**src/rtl/trace_pkg.sv**
```systemverilog
// Shared types for the commit trace monitor: record layout and serializer states.
package trace_pkg;

  localparam logic TR_GRF = 1'b0;
  localparam logic TR_DM  = 1'b1;

  // One architectural write: 1 + 32 + 32 + 32 = 97 bits.
  typedef struct packed {
    logic        rtype;
    logic [31:0] pc;
    logic [31:0] addr;
    logic [31:0] data;
  } trace_rec_t;

  typedef enum logic [1:0] {
    S_PC   = 2'd0,
    S_HDR  = 2'd1,
    S_DATA = 2'd2
  } ser_state_t;

endpackage

```
**src/rtl/trace_fifo.sv**
```systemverilog
// Dual-push, single-pop show-ahead FIFO of trace records.
// Port A has priority for free space; free space is measured before any pop
// in the same cycle, so a simultaneous pop never makes room for a push.
module trace_fifo
  import trace_pkg::*;
#(
  parameter int DEPTH = 16
) (
  input  logic       clk,
  input  logic       reset,
  input  logic       push_a,
  input  trace_rec_t data_a,
  input  logic       push_b,
  input  trace_rec_t data_b,
  output logic       accept_a,
  output logic       accept_b,
  input  logic       pop,
  output trace_rec_t head,
  output logic       empty
);

  localparam int AW = $clog2(DEPTH);

  trace_rec_t    mem [DEPTH];
  logic [AW:0]   wr_ptr_reg;
  logic [AW:0]   rd_ptr_reg;
  logic [AW:0]   count;
  logic [AW:0]   free;
  logic [AW:0]   wr_b_ptr;

  assign count    = wr_ptr_reg - rd_ptr_reg;
  assign free     = (AW + 1)'(DEPTH) - count;
  assign accept_a = push_a && (free != '0);
  // B needs one slot beyond whatever A just took.
  assign accept_b = push_b && (free > {{AW{1'b0}}, accept_a});
  assign wr_b_ptr = accept_a ? wr_ptr_reg + (AW + 1)'(1) : wr_ptr_reg;
  assign empty    = (wr_ptr_reg == rd_ptr_reg);
  assign head     = mem[rd_ptr_reg[AW-1:0]];

  // Record storage; B lands directly behind A when both are accepted.
  always_ff @(posedge clk) begin
    if (accept_a) mem[wr_ptr_reg[AW-1:0]] <= data_a;
    if (accept_b) mem[wr_b_ptr[AW-1:0]]   <= data_b;
  end

  // Pointer update; the extra MSB separates full from empty.
  always_ff @(posedge clk or negedge reset) begin
    if (!reset) begin
      wr_ptr_reg <= '0;
      rd_ptr_reg <= '0;
    end else begin
      wr_ptr_reg <= wr_ptr_reg + {{AW{1'b0}}, accept_a} + {{AW{1'b0}}, accept_b};
      if (pop && !empty) rd_ptr_reg <= rd_ptr_reg + (AW + 1)'(1);
    end
  end

endmodule

```
**src/rtl/commit_trace_monitor.sv**
```systemverilog
// Captures GRF and DM commits, buffers them and streams each record out as
// three 32-bit words (pc, {type, addr[30:0]}, data) over ready/valid.
module commit_trace_monitor
  import trace_pkg::*;
#(
  parameter int DEPTH  = 16,
  parameter int DROP_W = 16
) (
  input  logic              clk,
  input  logic              reset,
  input  logic              grf_we,
  input  logic [31:0]       grf_pc,
  input  logic [4:0]        grf_addr,
  input  logic [31:0]       grf_wdata,
  input  logic              dm_we,
  input  logic [31:0]       dm_pc,
  input  logic [31:0]       dm_addr,
  input  logic [31:0]       dm_wdata,
  output logic              out_valid,
  input  logic              out_ready,
  output logic [31:0]       out_data,
  output logic              out_last,
  output logic              overflow,
  output logic [DROP_W-1:0] drop_count
);

  trace_rec_t   grf_rec;
  trace_rec_t   dm_rec;
  trace_rec_t   head;
  logic         grf_event;
  logic         grf_accept;
  logic         dm_accept;
  logic         fifo_empty;
  logic         handshake;
  logic         pop;
  logic [1:0]   drops;
  logic [DROP_W:0] drop_sum;
  ser_state_t   state_reg;
  logic         overflow_reg;
  logic [DROP_W-1:0] drop_reg;

  // Writes to $0 have no architectural effect, so they are never traced.
  assign grf_event = grf_we && (grf_addr != 5'd0);
  assign grf_rec   = '{rtype: TR_GRF, pc: grf_pc, addr: {27'd0, grf_addr}, data: grf_wdata};
  assign dm_rec    = '{rtype: TR_DM, pc: dm_pc, addr: dm_addr, data: dm_wdata};

  trace_fifo #(.DEPTH(DEPTH)) u_fifo (
    .clk      (clk),
    .reset    (reset),
    .push_a   (grf_event),
    .data_a   (grf_rec),
    .push_b   (dm_we),
    .data_b   (dm_rec),
    .accept_a (grf_accept),
    .accept_b (dm_accept),
    .pop      (pop),
    .head     (head),
    .empty    (fifo_empty)
  );

  assign out_valid = !fifo_empty;
  assign handshake = out_valid && out_ready;
  assign pop       = handshake && (state_reg == S_DATA);
  assign out_last  = out_valid && (state_reg == S_DATA);

  // Word select; forced to zero when idle so reset yields out_data = 0 at once.
  always_comb begin
    out_data = 32'd0;
    if (out_valid) begin
      case (state_reg)
        S_PC:    out_data = head.pc;
        S_HDR:   out_data = {head.rtype, head.addr[30:0]};
        S_DATA:  out_data = head.data;
        default: out_data = 32'd0;
      endcase
    end
  end

  // Serializer: step through the three words of the head record.
  always_ff @(posedge clk or negedge reset) begin
    if (!reset) begin
      state_reg <= S_PC;
    end else if (handshake) begin
      case (state_reg)
        S_PC:    state_reg <= S_HDR;
        S_HDR:   state_reg <= S_DATA;
        default: state_reg <= S_PC;
      endcase
    end
  end

  assign drops    = {1'b0, grf_event && !grf_accept} + {1'b0, dm_we && !dm_accept};
  assign drop_sum = {1'b0, drop_reg} + (DROP_W + 1)'(drops);

  // Drop accounting: saturating counter plus sticky flag.
  always_ff @(posedge clk or negedge reset) begin
    if (!reset) begin
      drop_reg     <= '0;
      overflow_reg <= 1'b0;
    end else begin
      drop_reg     <= drop_sum[DROP_W] ? '1 : drop_sum[DROP_W-1:0];
      overflow_reg <= overflow_reg || (drops != 2'd0);
    end
  end

  assign drop_count = drop_reg;
  assign overflow   = overflow_reg;

endmodule

```
**config.mk**
```make
export PLATFORM = ihp-sg13g2
export DESIGN_NAME = commit_trace_monitor
export DESIGN_NICKNAME = d
export VERILOG_FILES = /design/src/rtl/trace_pkg.sv /design/src/rtl/trace_fifo.sv /design/src/rtl/commit_trace_monitor.sv
export SDC_FILE = /design/constraint.sdc
export NUM_CORES = 2
export LEC_CHECK = 0
export ABC_AREA = 1
export BUFFER_PORTS_ARGS = -buffer_cell sg13g2_buf_4
export CAP_MARGIN = 20
export CORE_UTILIZATION = 32
export CTS_CLUSTER_SIZE = 4
export DETAILED_ROUTE_END_ITERATION = 8
export GPL_TIMING_DRIVEN = 1
export SYNTH_ARGS = -nofsm -noshare
export SYNTH_HDL_FRONTEND = slang
export SYNTH_SLANG_ARGS = --single-unit
```
**constraint.sdc**
```tcl
create_clock -name clk -period 2.2 [get_ports clk]
set_input_delay 0.22 -clock clk [delete_from_list [all_inputs] [get_ports clk]]
set_output_delay 0.22 -clock clk [all_outputs]
set_load 0.03 [all_outputs]
```
Word-level counts from Yosys, hierarchy flattened
Memories as Yosys holds them, arrays and structs flattened.
Index checks and enable logic that the tools add are counted.
{"block": "totals", "inputBits": 170, "reg_bits": 29, "output_inout_bits": 51, "n_memories": 1, "ram_bits": 1552, "elab_cells": 44}
{"block": "classes", "reduce_logical": 17, "muxes": 9, "magnitude_cmp": 1, "n_addsub": 8, "eq_ne": 3}
{"name": "u_fifo.mem", "words": 16, "word_bits": 97, "rd": 1, "rd_clocked_by_memory_dff": 0, "wr": 2, "line_no": "trace_fifo.sv:24", "source": "trace_rec_t mem [DEPTH];"}
{"cell": "$pmux 32 s3", "n": 1}
{"cell": "$mux 32", "n": 1}
{"cell": "$add 16x2->17", "n": 1}
{"cell": "$mux 16", "n": 1}
{"cell": "$add 5x1->5", "n": 2}
{"cell": "$reduce_bool 5->1", "n": 2}
{"cell": "$logic_and 1x1->1", "n": 9}
{"cell": "$add 5x1->5 const B", "n": 1}
{"cell": "$eq 5x5->1", "n": 1}
{"cell": "$gt 5x1->1", "n": 1}
{"cell": "$sub 5x5->5", "n": 1}
{"cell": "$sub 5x5->5 const A", "n": 1}
{"cell": "$add 4x1->4 const B", "n": 1}
{"cell": "$mux 1", "n": 4}
{"cell": "$mux 4", "n": 1}
{"cell": "$pmux 2 s2", "n": 1}
{"cell": "$logic_not 1->1", "n": 3}
{"cell": "$add 1x1->2", "n": 1}
{"cell": "$eq 2x1->1 const B", "n": 1}
{"cell": "$eq 2x2->1 const B", "n": 1}
{"cell": "$logic_not 2->1", "n": 1}
{"cell": "$reduce_bool 2->1", "n": 1}
{"cell": "$logic_or 1x1->1", "n": 1}

Longest topological paths before layout
{"block": "logic_depth", "word_depth": 11, "depth_mapped": 32}

Cells and area by module
A second synthesis with hierarchy kept.
{"block": "hier_totals", "hier_cells": 13269, "hier_area_um2": 178921.1}
{"module": "trace_fifo", "n_inst": 1, "area_per_inst_um2": 176220.2, "cells_each": 13054}
{"module": "commit_trace_monitor", "n_inst": 1, "area_per_inst_um2": 2701.0, "cells_each": 215}

Worst setup path after synthesis
Ideal clock, no wire load.
{"block": "synth_path", "path_kind": "register to register", "from": "register u_fifo.rd_ptr_reg[0]", "to": "register drop_reg[4], in the netlist drop_count[4]", "setup_slack_ns": -0.107, "setup_time_ns": 0.118, "path_buffers": 6, "required_ns": 2.082, "t_arrival_ns": 2.189, "path_stages_with_launch": 24, "cell_sequence": "dfrbpq_1 -> buf_8 -> inv_2 -> buf_4 -> nand2_1 -> nand4_1 -> nor2_2 -> nor2_2 -> xnor2_1 -> nor2b_2 -> nand2_2 -> nor2_2 -> a21oi_2 -> nor3_2 -> nand4_1 -> buf_4 -> nor3_2 -> nand4_1 -> buf_4 -> nor3_2 -> nand4_1 -> buf_4 -> buf_16 -> nand2_2"}
{"block": "synth_between", "elab_chain_len": 11, "elab_cells_between_ends": 13, "cone_classes": "add/sub (4); order compare (1); mux (1); reduce/logical (7)"}
{"element": "start: declaration", "line_no": "trace_fifo.sv:26", "source": "logic [AW:0] rd_ptr_reg;"}
{"element": "start signal: assignment", "line_no": "trace_fifo.sv:53", "source": "if (pop && !empty) rd_ptr_reg <= rd_ptr_reg + (AW + 1)'(1);"}
{"element": "$sub 5x5->5 (*)", "line_no": "trace_fifo.sv:31", "source": "assign count = wr_ptr_reg - rd_ptr_reg;"}
{"element": "$sub 5x5->5 (*)", "line_no": "trace_fifo.sv:32", "source": "assign free = (AW + 1)'(DEPTH) - count;"}
{"element": "$reduce_bool 5->1", "line_no": "trace_fifo.sv:33", "source": "assign accept_a = push_a && (free != '0);"}
{"element": "$logic_and 1x1->1", "line_no": "trace_fifo.sv:33"}
{"element": "$gt 5x1->1", "line_no": "trace_fifo.sv:35", "source": "assign accept_b = push_b && (free > {{AW{1'b0}}, accept_a});"}
{"element": "$logic_and 1x1->1", "line_no": "trace_fifo.sv:35"}
{"element": "$logic_not 1->1", "line_no": "commit_trace_monitor.sv:92", "source": "assign drops = {1'b0, grf_event && !grf_accept} + {1'b0, dm_we && !dm_accept};"}
{"element": "$logic_and 1x1->1", "line_no": "commit_trace_monitor.sv:92"}
{"element": "$add 1x1->2 (*)", "line_no": "commit_trace_monitor.sv:92"}
{"element": "$add 16x2->17 (*)", "line_no": "commit_trace_monitor.sv:93", "source": "assign drop_sum = {1'b0, drop_reg} + (DROP_W + 1)'(drops);"}
{"element": "$mux 16 (*)", "line_no": "commit_trace_monitor.sv:101", "source": "drop_reg <= drop_sum[DROP_W] ? '1 : drop_sum[DROP_W-1:0];"}
{"element": "end signal: assignment", "line_no": "commit_trace_monitor.sv:101"}
{"element": "end: declaration", "line_no": "commit_trace_monitor.sv:40", "source": "logic [DROP_W-1:0] drop_reg;"}
Every way passes the cells marked *; elsewhere a longest branch is shown, timed or not.
A chain may end at the register's enable or synchronous reset.

==> summary.md <==
| Metric | Value |
|---|---|
| Unrepaired setup endpoints after global routing | yes |
| Post-layout util | 47.18% |
| Die height | 700.7 microns |
| Routed len/inst | 40.00 microns |
| Initial antenna violation count | 17 |
| CTS Buf Count | 473 |
| Vias per cell | 6.580 |
| Most frequent cells in the layout | o21ai_1 (1,823), dfrbpq_1 (1,561), tiehi (1,536), a22oi_1 (1,231), inv_1 (839) |
| FF+latch count, synth | 1,565 |
| Slew HR | 81.65% |
| Row cnt | 175 |
| Max reg flops | 1,536 |
| Clk pin slew, worst setup/hold paths | 0.02 ns |
| Number of tapcells | 0 |
| Period utilization | 117.2% |
| Routed via count | 81.59k |
| Syn-to-layout area delta | 46.41% |
| DRT iter0 DRCs | 7,927 |
| NumNets Final | 12.54k |
| Clock tree buffer depth | 4 |
| P per Cell Area | 775.5 nW/um^2 |
| GRT Overall Usage | 12.43% |
| Vias in the first global route | 78.70k |
| CORE AREA | 440,100 sq um |
| IO Pins | 221 |
| CP top delay family | buffers and inverters |
| Crit path time final | 2.579 ns |
| Die width | 700.7 microns |
| Fmax | 387.8 MHz |
| CTS tree | built |
| Max VDD drop | 26.38 mV |
| Worst Path Max Fanout | 4 |
| CTS Sinks | 1,565 |
| CTS H-Tree Depth | 6 |
| Root Buffer | buf_16 |
| Final WL | 496.0 mm |
| Clk Latency, worst-skew pair | 0.49 ns |
| Worst Path Arrival | 2.93 ns |
| Initial Util | 32.22% |
| Failing checks | max-fanout violations, negative setup slack |
| Ys flop type | dfrbpq_1 |
| Post-route antenna net violation count | 0 |
| Syn avg cell area | 15.71 sq um |
| Setup TNS | -306.71 ns |
| Worst Setup End Kind | register |
| Leak | 16,520 nW |
| Max Cap Violations | 0 |
| Die area | 491,000 sq um |
| Final hold vios | 0 |
| Netlist Area Pre-Place | 141,800 sq um |
| Worst path slowest cell | dfrbpq_2 |
| Buf+Inv Stages, Crit Path | 15 |
| Commonest non-fill, non-tap cell in the layout | o21ai_1 |
| Largest net degree at the start of global routing | 17 |
| Drt drc | 0 |
| Yosys cell types | 34 |
| Critical path required time | 2.55 ns |
| Final Skew | 0.03702 ns |
| Port bufs | 219 |
| Status | finished, violations left |
| Max-fanout violation count | 2 |
| GP Congestion | 0.5328 |
| Share of layout cells above drive strength 1 | 19.03% |
| Drt pass-1 iters | 5 |
| Wire length of the first global-routing pass | 686.2 mm |
| Crit path launch type | register |
| Placed wire-length estimate | 368.8 mm |
| Setup CP Type | register to register |
| Worst min path class | input pin to register |
| Biggest cell delay along the critical path | 0.19 ns |
| Actual slew at the worst max-slew pin | 0.4602 ns |
| Grt ovf | 0 |
| # setup viols final | 1,579 |
| Mapped Cells | 9,024 |
| Sequential cell area fraction in the yosys report | 54.08% |
| Synth warn | 1 |
| Slack of the critical path | -0.3786 ns |
| Slew Viols, Final | 0 |
cell type report:
type                    instances  area [sq um]
fillers                     24700        232500
flip-flops and latches       1565         76670
multi-input cells            5499         52260
repair buffers               2412         39910
clock buffers                 497         22540
tie cells                    1536         11150
inverters                     886          5060
diodes                          3         16.33
clock inverters                 2         12.70
cell families after synthesis:
logic type | after synthesis | synth area share [%]
xor+xnor | 25 | 0.2560
flops | 1565 | 54.08
other cells | 1 | 0.005120
compound gates | 3703 | 25.29
mux | 1 | 0.01280
buf+inv | 1959 | 9.969
simple gates | 1770 | 10.39
cells in the mapped netlist, types with 3 or more instances:
master | instances | area (sq um)
nor3_2 | 3 | 48.99
a221oi_1 | 6 | 87.09
nor2_1 | 88 | 638.7
a21o_1 | 8 | 101.6
nand2_1 | 715 | 5189
xor2_1 | 3 | 43.55
a22oi_1 | 1231 | 13350
inv_2 | 20 | 145.2
o21ai_1 | 1823 | 16540
inv_1 | 866 | 4714
nand3_1 | 665 | 6033
nand2_2 | 19 | 206.8
nand2b_1 | 214 | 1941
buf_2 | 151 | 1370
nor3_1 | 34 | 308.4
nor2b_1 | 7 | 63.50
xnor2_1 | 22 | 319.3
buf_8 | 38 | 896.3
nor2_2 | 8 | 87.09
a21oi_1 | 634 | 5752
nand3b_1 | 6 | 76.20
nand4_1 | 4 | 43.55
dfrbpq_1 | 1565 | 76670
buf_4 | 71 | 1031
buf_1 | 811 | 5886
worst paths after layout:
check / end / slack, ns / depth (start not counted) / startpoint
worst min register to register: u_fifo.rd_ptr_reg[4]$_DFFE_PN0P_ / 0.28 / 1 / u_fifo.rd_ptr_reg[4]$_DFFE_PN0P_
worst max-delay path: u_fifo.mem[10][42]$_DFFE_PP_ / -0.38 / 31 / u_fifo.rd_ptr_reg[2]$_DFFE_PN0P_
worst min-delay path: u_fifo.mem[7][50]$_DFFE_PP_ / 0.08 / 3 / dm_addr[18]
min in group asynchronous: drop_count[6]$_DFF_PN0_ / 0.33 / 2 / reset
max in group asynchronous: u_fifo.rd_ptr_reg[1]$_DFFE_PN0P_ / 1.37 / 4 / reset
worst max register to register: u_fifo.mem[10][42]$_DFFE_PP_ / -0.38 / 31 / u_fifo.rd_ptr_reg[2]$_DFFE_PN0P_
metrics by stage:
stage               hold slack [ns]  worst slack, ns  cells  instance area, sq um  power, W
floorplan                    0.2638          -0.1018  10560                153400   0.08317
global placement             0.2741          -0.5011  11580                171600    0.1053
detailed placement           0.2773          -0.5100  11580                171600    0.1061
CTS                         0.01127          -0.2769  12350                205300    0.1577
global route                0.01217          -0.4886  12400                207600    0.1662
finish                      0.07855          -0.3786  12400                207600    0.1610
worst reg2reg max path, delay by kind of cell, from the launching register on:
family	cells	stage delay, ns
simple gates	13	0.88
compound gates	2	0.15
xor+xnor	1	0.12
flops	1	0.19
buf+inv	15	1.12
power breakdown:
part / internal [W] / switching, W / total (W)
sequential: 0.0569 / 0.00435 / 0.0612
combinational: 0.0244 / 0.0301 / 0.0545
clock: 0.0327 / 0.0126 / 0.0453
layer usage:
layer	GRT usage [%]	routed length, microns	up-vias
Metal5	0.2557	3909	-
Metal4	0.9948	40690	182
Metal3	21.24	230900	4818
Metal2	27.75	220500	38560
Metal1	-	-	38040
what timing repair did:
action                                  4_1_cts  5_1_grt
setup buffers                               130       64
pin swaps                                   210       97
gates resized for setup                    1021      206
endpoints found under the setup margin     1348     1591
hold buffers                                158        0
hold endpoints to repair                    735        0
No activity file was read; power rests on OpenSTA's default activity.
